$ cat config.mk
export PLATFORM = ihp-sg13g2
export DESIGN_NAME = free_list
export DESIGN_NICKNAME = d
export VERILOG_FILES = /design/src/rtl/rename_pkg.sv /design/src/rtl/slot_prefix4.sv /design/src/rtl/free_list.sv
export SDC_FILE = /design/constraint.sdc
export NUM_CORES = 1
export LEC_CHECK = 0
export BUFFER_PORTS_ARGS = -buffer_cell sg13g2_buf_4
export CORE_UTILIZATION = 35
export CTS_CLUSTER_DIAMETER = 30
export DETAILED_ROUTE_END_ITERATION = 7
export HOLD_SLACK_MARGIN = 0.02
export PLACE_DENSITY_LB_ADDON = 0.1
export SKIP_CTS_REPAIR_TIMING = 1
export SYNTH_ARGS = -nofsm -noshare
export SYNTH_HDL_FRONTEND = slang
export SYNTH_HIERARCHICAL = 1
export SYNTH_SLANG_ARGS = --single-unit
$ cat constraint.sdc
create_clock -name clk -period 4.7 [get_ports clk]
set_input_delay 0.94 -clock clk [delete_from_list [all_inputs] [get_ports clk]]
set_output_delay 0.94 -clock clk [all_outputs]
set_load 0.01 [all_outputs]
$ cat src/rtl/rename_pkg.sv
// Shared rename-stage parameters and types for the physical-register free list.
package rename_pkg;

    localparam int PRF_WIDTH = 6;
    localparam int ARCH_NUM  = 32;
    localparam int PRF_NUM   = 64;
    localparam int WIDTH     = 4;
    localparam int FL_DEPTH  = PRF_NUM - ARCH_NUM;
    localparam int FL_PTR_W  = $clog2(FL_DEPTH) + 1;

    typedef logic [PRF_WIDTH-1:0] prf_tag_t;
    typedef logic [FL_PTR_W-1:0]  fl_ptr_t;

endpackage

$ cat src/rtl/slot_prefix4.sv
// Turns a 4-slot valid mask into its popcount and each slot's count of set slots below it.
module slot_prefix4 (
    input  logic [3:0] mask,
    output logic [2:0] count,
    output logic [7:0] prefix
);

    always_comb begin
        prefix[1:0] = 2'd0;
        prefix[3:2] = 2'(mask[0]);
        prefix[5:4] = 2'(mask[0]) + 2'(mask[1]);
        prefix[7:6] = 2'(mask[0]) + 2'(mask[1]) + 2'(mask[2]);
        count       = 3'(mask[0]) + 3'(mask[1]) + 3'(mask[2]) + 3'(mask[3]);
    end

endmodule

$ cat src/rtl/free_list.sv
// Circular free list of physical tags: rename pops from the speculative head, commit pushes
// retired tags at the tail, and flush rewinds the speculative head to the committed head.
module free_list
    import rename_pkg::*;
(
    input  logic                       clk,
    input  logic                       rst,
    input  logic [WIDTH-1:0]           alloc_valid,
    output logic                       alloc_ready,
    output logic [WIDTH*PRF_WIDTH-1:0] alloc_prd,
    input  logic [WIDTH-1:0]           rel_valid,
    input  logic [WIDTH*PRF_WIDTH-1:0] rel_preprd,
    input  logic                       flush,
    output logic [PRF_WIDTH-1:0]       free_count
);

    prf_tag_t fifo [FL_DEPTH];
    fl_ptr_t  head, arch_head, tail, count;
    fl_ptr_t  rd_ptr [WIDTH];
    fl_ptr_t  wr_ptr [WIDTH];
    logic [2:0] n_a, n_r;
    logic [7:0] pa, pr;
    logic       alloc_fire;

    slot_prefix4 u_alloc_prefix (.mask(alloc_valid), .count(n_a), .prefix(pa));
    slot_prefix4 u_rel_prefix   (.mask(rel_valid),   .count(n_r), .prefix(pr));

    // The wrap bit keeps a full list (32) distinct from an empty one (0).
    assign count       = tail - head;
    assign free_count  = count;
    assign alloc_ready = count >= fl_ptr_t'(n_a);
    assign alloc_fire  = alloc_ready & (|alloc_valid) & ~flush;

    always_comb begin
        alloc_prd = '0;
        for (int k = 0; k < WIDTH; k++) begin
            rd_ptr[k] = head + fl_ptr_t'(pa[2*k +: 2]);
            wr_ptr[k] = tail + fl_ptr_t'(pr[2*k +: 2]);
            alloc_prd[k*PRF_WIDTH +: PRF_WIDTH] = fifo[rd_ptr[k][FL_PTR_W-2:0]];
        end
    end

    // Every committing writer consumed one tag at rename, so the committed head trails commits.
    always_ff @(posedge clk) begin
        if (rst) begin
            head      <= '0;
            arch_head <= '0;
            tail      <= fl_ptr_t'(FL_DEPTH);
        end else begin
            tail      <= tail + fl_ptr_t'(n_r);
            arch_head <= arch_head + fl_ptr_t'(n_r);
            if (flush)
                head <= arch_head + fl_ptr_t'(n_r);
            else if (alloc_fire)
                head <= head + fl_ptr_t'(n_a);
        end
    end

    always_ff @(posedge clk) begin
        if (rst) begin
            for (int i = 0; i < FL_DEPTH; i++)
                fifo[i] <= prf_tag_t'(ARCH_NUM + i);
        end else begin
            for (int k = 0; k < WIDTH; k++)
                if (rel_valid[k])
                    fifo[wr_ptr[k][FL_PTR_W-2:0]] <= rel_preprd[k*PRF_WIDTH +: PRF_WIDTH];
        end
    end

    no_overflow: assert property (@(posedge clk) disable iff (rst)
        (32'(count) + 32'(n_r)) <= FL_DEPTH);

    for (genvar k = 0; k < WIDTH; k++) begin : g_chk
        no_zero_tag: assert property (@(posedge clk) disable iff (rst)
            !(rel_valid[k] && rel_preprd[k*PRF_WIDTH +: PRF_WIDTH] == '0));
    end

endmodule

After elaboration in Yosys (flattened, before gate mapping)
Memories as Yosys holds them, arrays and structs flattened. A register that Yosys moved wholly into a read port is not among the register bits.
Index checks and enable logic that the tools add are counted.

cells by class
  reduce and logical (&&, ||, !) cells = 6
  multiplexer cells = 30
  $add $sub $neg = 20
  order comparisons = 1
  bitwise logic cells = 3

operators with widths
  operator                                    count
  two-way mux 6 bit                           6
  two-way mux 5 bit                           6
  OR reduction 6 bit                          4
  adder 5 x 2 -> 5 bit                        4
  adder 6 x 3 -> 6 bit                        3
  two-way mux 1 bit                           18
  adder 3 x 1 -> 3 bit                        4
  adder 5 x 1 -> 5 bit                        2
  adder 1 x 1 -> 2 bit                        4
  greater-or-equal comparator 6 x 3 -> 1 bit  1
  subtractor 6 bit                            1
  adder 2 x 1 -> 2 bit                        2
  OR reduction 4 bit                          1
  AND 1 bit                                   2
  nonzero test 2 bit                          1
  NOT 1 bit                                   1

storage, ports and cells
  RAM bits = 192
  bits of input ports = 35
  bits in registers = 18
  memories kept = 1
  word-level logic and storage cells = 64
  output and inout bits = 31

memory list
  memory  depth  width  rd ports  clocked after Yosys merged registers in  write ports  line             source
  fifo    32     6      4         1                                        32           free_list.sv:17  prf_tag_t fifo [FL_DEPTH];

Depth between registers and ports, before layout
Gate-level depths: netlist (run 1).

  depth after elaboration = 10
  depth in mapped cells = 15
  depth with buffers taken out = 11

Modules after synthesis
The synthesis (run 1) kept the hierarchy.

by module, submodules not included
  module        sequential area each (µm²)  instances  area each (µm²)  cells an instance
  free_list     10287.6                     1          43312.8          3276
  slot_prefix4  0.0                         2          174.2            18

Least setup slack after synthesis (run 1)
OpenSTA, ideal clock, no wires.

  path kind = in2out
  from = in alloc_valid[1]
  to = out alloc_prd[18]
  data required time = 3.760 ns
  slack = 1.249 ns
  stages on the path = 13
  arrival = 2.511 ns
  path buffers = 4
  path through = xor2_1 xor2_1 buf_8 nand2_2 o21ai_1 buf_2 xnor2_1 buf_2 buf_2 mux4_1 or2_1 a221oi_1 a21oi_1

between the ends
  word-level cells in the longest chain between the ends = 4

ends and longest elaborated chain
  element               line                source
  start: declaration    free_list.sv:8      input logic [WIDTH-1:0] alloc_valid,
  adder 1 x 1 -> 2 bit  slot_prefix4.sv:12  prefix[7:6] = 2'(mask[0]) + 2'(mask[1]) + 2'(mask[2]);
  adder 2 x 1 -> 2 bit  slot_prefix4.sv:12
  via pa[6]             free_list.sv:22     logic [7:0] pa, pr;
  adder 5 x 2 -> 5 bit  free_list.sv:37     rd_ptr[k] = head + fl_ptr_t'(pa[2*k +: 2]);
  memory (32 x 6 bit)   n/a
  end: declaration      free_list.sv:10     output logic [WIDTH*PRF_WIDTH-1:0] alloc_prd,

The timed path passes the listed nets, and every way through them passes these cells.

Worst setup path in the final report (run 1)
  from = in alloc_valid[0]
  to = out alloc_prd[19]

between the ends
  word-level cells in the longest chain between the ends = 4

ends and longest elaborated chain
  element               line
  adder 1 x 1 -> 2 bit  n/a
  via pa[4]             free_list.sv:22
  adder 2 x 1 -> 2 bit  slot_prefix4.sv:12
  via pa[6]             free_list.sv:22
  adder 5 x 2 -> 5 bit  free_list.sv:37
  memory (32 x 6 bit)   n/a

The timed path passes the listed nets, and every way through them passes these cells.

==> reports/qor.log, run 1 <==
INFO  routing        routed-via-count=27,000
INFO  global_route   use_metal2=0.305
INFO  global_route   grt-ovfl-total=0
INFO  job            cap_viol_max_count=0
INFO  routing        final_antenna_net_count=0
INFO  routing        wl_per_cell=49.6µm
INFO  critical_path  critical_path.endpoint_type=primary output
INFO  timing         worstMarginPinSlew=906ps
INFO  outcome        failed_checks=max-fanout violations
INFO  global_route   grt_pass1_wl=234,000µm
INFO  die            floorplan_die_height=388µm
INFO  logic_synthesis yosysWarningCount=5
INFO  global_route   globalRouteTotalUtil=0.145
INFO  timing         rsz_0062_raised_after_global_routing=false
INFO  global_route   grt_use_metal3=0.261
INFO  die            tap-cell-count=0
INFO  die            top_level_ports=66
INFO  timing         finalClockSkew=12.7ps
INFO  timing         min_period=4470ps
INFO  final_layout   insertedDiodeCount=0
INFO  hold_path      min_delay_path_depth=2
INFO  global_route   busiest_layer=Metal2
INFO  timing         finalMaxSlewViolations=0
INFO  place          gp_routability_congestion=0.586
INFO  place          dp_hpwl=144,000µm
INFO  place          numPortBuffers=65
INFO  logic_synthesis synth.ff_latch_count=210
INFO  global_route   grt_antenna_before_repair=0
INFO  logic_synthesis post_synth_top_area_cell=sg13g2_dfrbpq_1
INFO  critical_path  critPathRequiredTime=3760ps
INFO  logic_synthesis syn_inst=3,312
INFO  routing        drt-initial-drc-count=3,040
INFO  outcome        run_status=finished with violations
INFO  clock_tree     clk_transition_reported_paths=20ps
INFO  critical_path  worst_setup_path_start_kind=input pin
INFO  final_layout   post_route_cells_drive_above_1_share=0.0765
INFO  global_route   use_metal4=0.0161
INFO  logic_synthesis mappedNetlistArea=43,700µm²
INFO  logic_synthesis netlist_top_cells_area=sg13g2_dfrbpq_1, sg13g2_mux4_1, sg13g2_o21ai_1
INFO  clock_tree     tritoncts.num_buffers=95
INFO  die            floorplan.die_area=151,000µm²
INFO  die            row_count=93
INFO  clock_tree     cts_max_path_buffers=3
INFO  critical_path  r2r-start=tail[1]
INFO  logic_synthesis seq_area_frac_synth=0.236
INFO  hold_path      hold_path.class=reg -> reg
INFO  clock_tree     clk_sinks=210
INFO  die            die_w=388µm
INFO  critical_path  critical_path_class=in -> out
INFO  clock_tree     tritoncts=done
INFO  clock_tree     htree_levels=4
INFO  routing        wl=172,000µm
INFO  power          power.ir.vdd_worst=6.69mV
INFO  global_route   first_global_vias=25,600
INFO  power          finalPower=12.2mW
INFO  critical_path  arrival=3530ps
INFO  final_layout   design.final.nets=3,448
INFO  logic_synthesis synth_area_per_cell=13.2µm²
INFO  hold_path      worstHoldEndpoint=arch_head[3]
INFO  timing         fanout_violations=1
INFO  critical_path  r2r_cells=10
INFO  timing         finalSetupViolCount=0
INFO  timing         slew-limit-headroom=0.639
INFO  routing        route.detailed.vias_per_inst=7.80
INFO  routing        drt-pass1-iter-count=5
INFO  hold_path      holdCritStartpoint=arch_head[3]
INFO  timing         hold_viol_final=0
INFO  die            design.core.area=124,000µm²
INFO  critical_path  crit_path_max_fanout=8
INFO  critical_path  reg2reg_setup_slack=1510ps
INFO  timing         final.setup.tns=0ps
INFO  timing         layout_worst_path_cycle_share=0.951
INFO  critical_path  r2r-end=fifo[15][1]
INFO  final_layout   flow.area_growth_from_synthesis=9.39%
INFO  logic_synthesis post_synth_num_cell_types=44
INFO  routing        drt_drc_violations_left=0
INFO  logic_synthesis ys_dominant_reg_cell=sg13g2_dfrbpq_1
INFO  timing         fmax=224MHz
INFO  power          power_leakage=5000nW
INFO  logic_synthesis synth_top_cell_area_share=0.236
INFO  power          cellPowerDensity=255nW/µm²
INFO  clock_tree     clock_latency=340ps
INFO  logic_synthesis synth_top_cells_by_count=sg13g2_buf_1, sg13g2_o21ai_1, sg13g2_nand2_1
INFO  die            floorplan.initialDensity=0.352
INFO  logic_synthesis synth.most_common_cell=sg13g2_buf_1
INFO  clock_tree     cts_root_buffer=sg13g2_buf_16
INFO  global_route   grt_max_degree=50
## worst max-delay path by stage
| stage | startpoint | end |
|---|---|---|
| after detailed placement | alloc_valid[0] | alloc_prd[18] |
| final | alloc_valid[0] | alloc_prd[19] |
| after global placement | alloc_valid[0] | alloc_prd[19] |
| after global routing | alloc_valid[0] | alloc_prd[19] |
| after CTS | alloc_valid[0] | alloc_prd[18] |
| after floorplan | alloc_valid[1] | alloc_prd[18] |
## power breakdown
part / internal, mW / switching, mW
registers: 2.56 / 0.379
logic: 2.14 / 2.86
clock network: 3.18 / 1.05
total: 7.89 / 4.29
## flip-flops by register name (all words and copies together), names as in the netlist
name       flops
fifo         192
tail           6
head           6
arch_head      6
## final cells by class
| cell class | instances | area (µm²) |
|---|---|---|
| fill | 8093 | 76300 |
| tie | 216 | 1570 |
| timing repair buffer | 377 | 3270 |
| clock buffer | 108 | 4660 |
| inverter | 151 | 867 |
| sequential | 210 | 10300 |
| clock inverter | 38 | 241 |
| multi-input combinational | 2362 | 26900 |
## per-layer routing
| metal | vias up | routed length [µm] |
|---|---|---|
| Metal1 | 12100 | - |
| Metal2 | 13100 | 70300 |
| Metal3 | 1757 | 85000 |
| Metal4 | 107 | 15400 |
| Metal5 | - | 1070 |
## cells by family after synthesis
kind of cell	Yosys count	share of synthesized area
AOI/OAI and AO/OA	1054	0.260
xor gates and xnor gates	86	0.0286
buffers and inverters	737	0.148
DFF	210	0.236
muxes	185	0.122
other	3	0.000499
and+or+nand+nor	1037	0.205
## through the flow
stage | cells | util | setup WS [ps] | hold WS, ps | cell area (µm²)
2_1_floorplan | 3525 | - | 1250 | 285 | 45200
3_3_place_gp | 3316 | 0.346 | 420 | 308 | 42900
3_5_place_dp | 3316 | 0.346 | 339 | 318 | 42900
4_1_cts | 3462 | 0.385 | 321 | 326 | 47800
5_1_grt | 3462 | 0.385 | 58.9 | 344 | 47800
6_report | 3462 | 0.385 | 231 | 323 | 47800
## critical path: stages
cell and delay, ps:
sg13g2_buf_4 90, sg13g2_xor2_1 270, sg13g2_xor2_1 260, sg13g2_nand2_2 150, sg13g2_o21ai_1 250, sg13g2_xnor2_1 300, sg13g2_buf_1 230, sg13g2_buf_1 190
sg13g2_a221oi_1 220, sg13g2_nor3_1 90, sg13g2_nor4_1 270, sg13g2_a21oi_1 160, sg13g2_buf_4 120
## cell usage in the layout (no fill, tap or decap), types with 67 or more instances in the layout
cell type / Yosys / layout
sg13g2_buf_1: 347 / 294
sg13g2_buf_4: 39 / 67
sg13g2_nor2_1: 235 / 235
sg13g2_nand3_1: 94 / 94
sg13g2_tiehi: 1 / 210
sg13g2_a21oi_1: 229 / 229
sg13g2_mux4_1: 98 / 98
sg13g2_inv_1: 142 / 167
sg13g2_dfrbpq_1: 210 / 210
sg13g2_a22oi_1: 207 / 207
sg13g2_o21ai_1: 331 / 331
sg13g2_a221oi_1: 203 / 203
sg13g2_a21o_1: 69 / 69
sg13g2_buf_16: 10 / 97
sg13g2_mux2_1: 86 / 86
sg13g2_nand2_1: 319 / 319
Power figures use the tool's default switching activity.
==> run 2: changes to the inputs <==
- CORE_ASPECT_RATIO: default -> 1.25
==> run 2 against run 1 <==
  * The flow still finishes with violations (max-fanout violations)
  * Register-to-register slack barely moved
  * Design area down 1.4%
  * Sequential power hardly changed
  * Clock skew shrank 2.6 ps
  * Non-clock buffer count up 4
  * Clock-buffer cell count down 16
  * Worst hold slack better by 2.6 ps
  * Cell count down 0.75%
  * Sequential share of layout area increased by 0.31 points
==> reports/qor.log, run 2 (synthesis results as in run 1) <==
INFO  outcome        run_status=finished with violations
INFO  outcome        failed_checks=max-fanout violations
INFO  clock_tree     clk_sinks=210 [unchanged]
INFO  global_route   grt_antenna_before_repair=1 [+1]
INFO  critical_path  crit_path_max_fanout=8 [unchanged]
INFO  routing        drt-pass1-iter-count=5 [unchanged]
INFO  routing        metal4_length=20,900µm [+36%]
INFO  timing         final.setup.tns=0ps [unchanged]
INFO  die            tap-cell-count=0 [unchanged]
INFO  timing         slew-limit-headroom=0.645 [+0.00688]
INFO  final_layout   fillCellCount=8,135 [+0.52%]
INFO  place          dp_hpwl=144,000µm [+0.24%]
INFO  routing        dr_wl_metal3=75,700µm [-11%]
INFO  critical_path  timing.critical_path.slowest_cell_delay=390ps [+90 ps]
INFO  global_route   first_global_vias=25,100 [-1.9%]
INFO  hold_path      min_delay_path_depth=2 [unchanged]
INFO  routing        wl_per_cell=49.7µm [+0.11%]
INFO  final_layout   multiInputGateArea=26,900µm² [unchanged]
INFO  final_layout   largest_register_ffs=192 [unchanged]
INFO  critical_path  r2r_cells=10 [unchanged]
INFO  routing        drt_drc_violations_left=0 [unchanged]
INFO  die            design.core.area=124,000µm² [about the same]
INFO  job            cap_viol_max_count=0 [unchanged]
INFO  clock_tree     htree_levels=4 [unchanged]
INFO  final_layout   design.final.nets=3,435 [-0.38%]
INFO  timing         layout_worst_path_cycle_share=0.954 [+0.00356]
INFO  routing        wl=171,000µm [-0.64%]
INFO  critical_path  critPathBufInv=6 [+2]
INFO  timing         min_period=4490ps [+16.7 ps]
INFO  clock_tree     clk_transition_reported_paths=20ps [about the same]
INFO  final_layout   final_cell_mix=sg13g2_o21ai_1, sg13g2_nand2_1, sg13g2_buf_1
INFO  power          cellPowerDensity=247nW/µm² [-3.1%]
INFO  timing         finalClockSkew=10.1ps [-2.55 ps]
INFO  critical_path  critical_path_cell_count=14 [+1]
INFO  timing         fanout_violations=1 [unchanged]
INFO  die            top_level_ports=66 [unchanged]
INFO  timing         setup_slack=214ps [-16.7 ps]
INFO  timing         fmax=223MHz [-0.37%]
INFO  final_layout   flow.area_growth_from_synthesis=7.86%
INFO  critical_path  critical_path_class=in -> out
INFO  final_layout   layout_commonest_cell=sg13g2_o21ai_1
INFO  die            floorplan_die_height=430µm [+11%]
INFO  global_route   globalRouteTotalUtil=0.144 [-0.00117]
INFO  place          gp_routability_congestion=0.601 [+2.4%]
INFO  final_layout   final-instance-count-excl-fill=3,436 [-0.75%]
INFO  critical_path  crit_family=buffers and inverters
INFO  die            floorplan.initialDensity=0.352 [about the same]
INFO  global_route   grt_max_degree=50 [unchanged]
INFO  critical_path  critPathRequiredTime=3760ps [about the same]
INFO  final_layout   register_bank_with_the_most_flops=fifo
INFO  critical_path  worst_setup_path_start_kind=input pin
INFO  place          placed_cells_incl_taps=3,320 [+0.12%]
INFO  clock_tree     clock_latency=320ps [-20 ps]
INFO  timing         finalSetupViolCount=0 [unchanged]
INFO  final_layout   insertedDiodeCount=0 [unchanged]
INFO  clock_tree     tritoncts=done
INFO  die            die_w=351µm [-9.6%]
INFO  critical_path  critical_path.endpoint_type=primary output
INFO  routing        drt-initial-drc-count=3,053 [+0.43%]
INFO  clock_tree     tritoncts.num_buffers=78 [-18%]
INFO  critical_path  crit_chain=buf_4 -> xor2_1 -> buf_1 -> a22oi_1 -> nand3b_1 -> nand2_1 -> buf_2 -> buf_2 -> buf_1 -> mux4_1 -> or2_1 -> a221oi_1 -> a21oi_1 -> buf_4
INFO  die            floorplan.die_area=151,000µm² [+0.10%]
INFO  routing        route.detailed.vias_per_inst=7.87 [+0.94%]
INFO  critical_path  arrival=3550ps [+20 ps]
INFO  final_layout   postLayoutCellArea=47,100µm² [-1.4%]
INFO  routing        route.layer.metal2.wl=73,700µm [+4.9%]
INFO  hold_path      hold_path.class=reg -> reg
INFO  place          dpl-instance-area=42,900µm² [+0.16%]
INFO  global_route   grt_pass1_wl=231,000µm [-1.1%]
INFO  power          power_leakage=5020nW [+0.51%]
INFO  timing         hold_viol_final=0 [unchanged]
INFO  final_layout   post_route_cells_drive_above_1_share=0.0742 [-0.00233]
INFO  routing        final_antenna_net_count=0 [unchanged]
INFO  final_layout   regArea=10,300µm² [unchanged]
INFO  critical_path  cp_slowest_cell=sg13g2_nand2_1
INFO  routing        routed-via-count=27,000 [+0.19%]
INFO  timing         rsz_0062_raised_after_global_routing=false
INFO  timing         worstMarginPinSlew=889ps [-17.2 ps]
INFO  global_route   grt-ovfl-total=0 [unchanged]
INFO  place          numPortBuffers=65 [unchanged]
INFO  power          finalPower=11.6mW [-4.5%]
INFO  timing         finalMaxSlewViolations=0 [unchanged]
INFO  die            row_count=104 [+12%]
INFO  clock_tree     cts_max_path_buffers=3 [unchanged]
INFO  place          pre_cts_slack=310ps [-29.5 ps]
INFO  power          power.ir.vdd_worst=5.69mV [-15%]
INFO  clock_tree     cts_root_buffer=sg13g2_buf_16
[run 2: changes by cell type in the layout (fill, tap and decap cells not counted)]
| cell | previous run | this run |
|---|---|---|
| sg13g2_buf_16 | 97 | 84 |
| sg13g2_inv_1 | 167 | 154 |
| sg13g2_buf_4 | 67 | 72 |
| sg13g2_buf_1 | 294 | 291 |
| sg13g2_buf_8 | 12 | 9 |
| sg13g2_buf_2 | 15 | 17 |
| sg13g2_inv_2 | 11 | 10 |
[run 2: power breakdown]
group | internal, mW | switching (mW)
combinational | 2.17 | 2.89
sequential | 2.56 | 0.351
clock | 2.73 | 0.922
[run 2: worst register-to-register path: stages (launching register included)]
cell and delay [ps]:
sg13g2_dfrbpq_1 290, sg13g2_buf_1 290, sg13g2_a22oi_1 290, sg13g2_o21ai_1 340, sg13g2_nand3_1 300, sg13g2_buf_1 180, sg13g2_buf_1 150, sg13g2_o21ai_1 120
sg13g2_a21oi_1 110, sg13g2_o21ai_1 690, sg13g2_a22oi_1 240
[run 2: metrics by stage]
step	utilization	hold slack [ps]
6_report	0.380	325
5_1_grt	0.380	358
4_1_cts	0.380	329
3_5_place_dp	0.346	323
3_3_place_gp	0.346	306
2_1_floorplan	-	285
[run 2: metal layers]
layer   track usage  share of wire  up-vias
Metal5            0         0.0017        -
Metal4       0.0281           0.12       38
Metal3        0.228           0.44     1956
Metal2        0.330           0.43    13000
Metal1            -              -    12000
[run 2: cell type report]
cell class | instances | share of cell area
Timing Repair Buffer | 381 | 0.0708
Clock buffer | 92 | 0.0849
Inverter | 151 | 0.0184
Sequential cell | 210 | 0.218
Tie cell | 216 | 0.0333
Clock inverter | 24 | 0.00347
Multi-Input combinational cell | 2362 | 0.571
[run 2: path summary, 6_finish.rpt]
check | start | to | slack [ps]
worst max-delay path | alloc_valid[1] | alloc_prd[14] | 210
worst min-delay path | arch_head[3] | arch_head[3] | 330
worst max register to register | tail[0] | fifo[7][5] | 1520
worst min register to register | arch_head[3] | arch_head[3] | 330
==> run 3: changes to the inputs <==
- CTS_BUF_LIST: default -> sg13g2_buf_8
==> run 3 against run 2 <==
  * The run still ends with max-fanout violations unresolved
  * Global-route usage is essentially flat
  * First-iteration DRC count is 3.1% lower
  * Register-to-register slack barely moved
  * Via count fell by 0.14%
  * Design area down 3.9%
  * Flip-flop and latch count did not move
  * Total power down 13%
  * Clock-buffer cell count fell by 3
  * Worst hold slack better by 4.3 ps
  * Critical path depth unchanged
  * Sequential share of layout area is 0.90 points higher
  * Cell count stayed put
  * Largest power group unchanged
  * Highest routed layer unchanged
==> reports/qor.log, run 3 (synthesis results as in run 1) <==
INFO  final_layout   post_route_cells_drive_above_1_share=0.0742 [unchanged]
INFO  timing         final.setup.tns=0ps [unchanged]
INFO  clock_tree     clk_sinks=210 [unchanged]
INFO  final_layout   final_cell_mix=sg13g2_o21ai_1, sg13g2_nand2_1, sg13g2_buf_1
INFO  global_route   first_global_vias=25,100 [-0.0040%]
INFO  clock_tree     tritoncts=done
INFO  place          dp_hpwl=144,000µm [unchanged]
INFO  critical_path  cp_slowest_cell=sg13g2_nand2_1
INFO  critical_path  crit_path_max_fanout=8 [unchanged]
INFO  job            cap_viol_max_count=0 [unchanged]
INFO  power          swShare=0.392 [+0.0331]
INFO  final_layout   largest_register_ffs=192 [unchanged]
INFO  final_layout   insertedDiodeCount=0 [unchanged]
INFO  power          combinationalPowerShare=0.501 [+0.066]
INFO  timing         finalClockSkew=16.4ps [+6.29 ps]
INFO  power          total_switching_power=3.95mW [-5.2%]
INFO  timing         finalMaxSlewViolations=0 [unchanged]
INFO  die            design.core.area=124,000µm² [unchanged]
INFO  clock_tree     htree_levels=4 [unchanged]
INFO  timing         slew-limit-headroom=0.649 [+0.00371]
INFO  clock_tree     clock_latency=350ps [+30 ps]
INFO  routing        routed-via-count=27,000 [-0.14%]
INFO  routing        drt-pass1-iter-count=5 [unchanged]
INFO  place          dpl-instance-area=42,900µm² [unchanged]
INFO  timing         layout_worst_path_cycle_share=0.943 [-0.0114]
INFO  routing        drt_drc_violations_left=0 [unchanged]
INFO  power          cellPowerDensity=223nW/µm² [-9.7%]
INFO  outcome        failed_checks=max-fanout violations
INFO  routing        final_antenna_net_count=0 [unchanged]
INFO  clock_tree     tritoncts.num_buffers=78 [unchanged]
INFO  global_route   grt_pass1_wl=231,000µm [about the same]
INFO  routing        route.detailed.vias_per_inst=7.86 [-0.14%]
INFO  final_layout   postLayoutCellArea=45,200µm² [-3.9%]
INFO  routing        wl=171,000µm [about the same]
INFO  die            row_count=104 [unchanged]
INFO  power          seq_power_share=0.288 [+0.038]
INFO  timing         fanout_violations=1 [unchanged]
INFO  timing         finalSetupViolCount=0 [unchanged]
INFO  place          gp_routability_congestion=0.601 [unchanged]
INFO  timing         rsz_0062_raised_after_global_routing=false
INFO  final_layout   design.final.nets=3,435 [unchanged]
INFO  critical_path  critical_path.endpoint_type=primary output
INFO  critical_path  critical_path_class=in -> out
INFO  clock_tree     cts_max_path_buffers=3 [unchanged]
INFO  power          power_leakage=5080nW [+1.1%]
INFO  die            tap-cell-count=0 [unchanged]
INFO  die            floorplan.initialDensity=0.352 [unchanged]
INFO  timing         min_period=4430ps [-53.4 ps]
INFO  global_route   grt-ovfl-total=0 [unchanged]
INFO  global_route   globalRouteTotalUtil=0.144 [about the same]
INFO  routing        wl_per_cell=49.6µm [about the same]
INFO  final_layout   flow.area_growth_from_synthesis=3.60%
INFO  clock_tree     clk_transition_reported_paths=30ps [about the same]
INFO  timing         hold_viol_final=0 [unchanged]
INFO  critical_path  timing.critical_path.slowest_cell_delay=390ps [about the same]
INFO  critical_path  crit_chain=buf_4 -> xor2_1 -> buf_1 -> a22oi_1 -> nand3b_1 -> nand2_1 -> buf_2 -> buf_2 -> buf_1 -> mux4_1 -> or2_1 -> a221oi_1 -> a21oi_1 -> buf_4
INFO  final_layout   fin_util=0.365 [-0.0150]
INFO  die            floorplan.die_area=151,000µm² [unchanged]
INFO  die            die_w=351µm [unchanged]
INFO  hold_path      hold_path.class=reg -> reg
INFO  power          clkPwrFrac=0.211 [-0.103]
INFO  final_layout   layout_commonest_cell=sg13g2_o21ai_1
INFO  die            top_level_ports=66 [unchanged]
INFO  clock_tree     cts_root_buffer=sg13g2_buf_8
INFO  power          power.ir.vdd_worst=7.84mV [+38%]
INFO  die            floorplan_die_height=430µm [unchanged]
INFO  critical_path  critPathRequiredTime=3760ps [about the same]
INFO  power          intPower=6.14mW [-18%]
INFO  critical_path  worst_setup_path_start_kind=input pin
INFO  global_route   grt_max_degree=50 [unchanged]
INFO  critical_path  arrival=3490ps [-60 ps]
INFO  global_route   grt_antenna_before_repair=1 [unchanged]
INFO  timing         worstMarginPinSlew=880ps [-9.30 ps]
INFO  routing        drt-initial-drc-count=2,959 [-3.1%]
INFO  final_layout   register_bank_with_the_most_flops=fifo
INFO  timing         fmax=226MHz [+1.2%]
INFO  outcome        run_status=finished with violations
INFO  place          numPortBuffers=65 [unchanged]
INFO  power          finalPower=10.1mW [-13%]
-- run 3: cell types whose count changed in the layout (fill, tap and decap cells not counted) --
cell	previous run	this run
sg13g2_buf_16	84	0
sg13g2_buf_8	9	90
sg13g2_inv_4	11	13
sg13g2_inv_8	0	1
-- run 3: layout make-up --
| class | instances | area, µm² |
|---|---|---|
| Clock buffer | 89 | 2100 |
| Multi-Input combinational cell | 2362 | 26900 |
| Clock inverter | 27 | 203 |
| Timing Repair Buffer | 381 | 3330 |
| Fill cell | 8293 | 78700 |
| Tie cell | 216 | 1570 |
| Inverter | 151 | 867 |
| Sequential cell | 210 | 10300 |
-- run 3: routing by layer --
| metal | routed length [µm] | share of wire | vias to the layer above | global-route usage |
|---|---|---|---|---|
| Metal1 | - | - | 12000 | - |
| Metal5 | 299 | 0.0018 | - | 0.000160 |
| Metal4 | 21400 | 0.13 | 44 | 0.0286 |
| Metal3 | 75600 | 0.44 | 1992 | 0.228 |
| Metal2 | 73300 | 0.43 | 13000 | 0.329 |
-- run 3: worst paths after layout --
| kind | depth (start not counted) | to | slack, ps | from |
|---|---|---|---|---|
| worst max-delay path | 14 | alloc_prd[14] | 270 | alloc_valid[1] |
| worst min-delay path | 2 | arch_head[3] | 330 | arch_head[3] |
| worst min register to register | 2 | arch_head[3] | 330 | arch_head[3] |
| worst max register to register | 10 | fifo[7][5] | 1530 | tail[1] |
-- run 3: metrics by stage --
step / hold slack, ps / worst slack [ps] / cells
finish: 330 / 267 / 3436
global route: 359 / 135 / 3436
CTS: 330 / 292 / 3436
detailed placement: 323 / 310 / 3320
global placement: 306 / 417 / 3319
floorplan: 285 / 1250 / 3525
-- run 3: power by group through the flow --
stage               sequential [mW]  combinational [mW]  clock (mW)
finish                         2.91                5.06        2.13
global route                   2.93                5.39        2.23
floorplan                      2.60                3.71           0
global placement               2.92                4.92           0
CTS                            2.90                4.97        2.12
detailed placement             2.92                4.95           0
-- run 3: critical path: cells and delay by family --
kind | cells | cell delay [ps]
xor+xnor | 1 | 130
mux | 1 | 290
buf+inv | 6 | 950
simple gates | 3 | 690
compound gates | 3 | 470
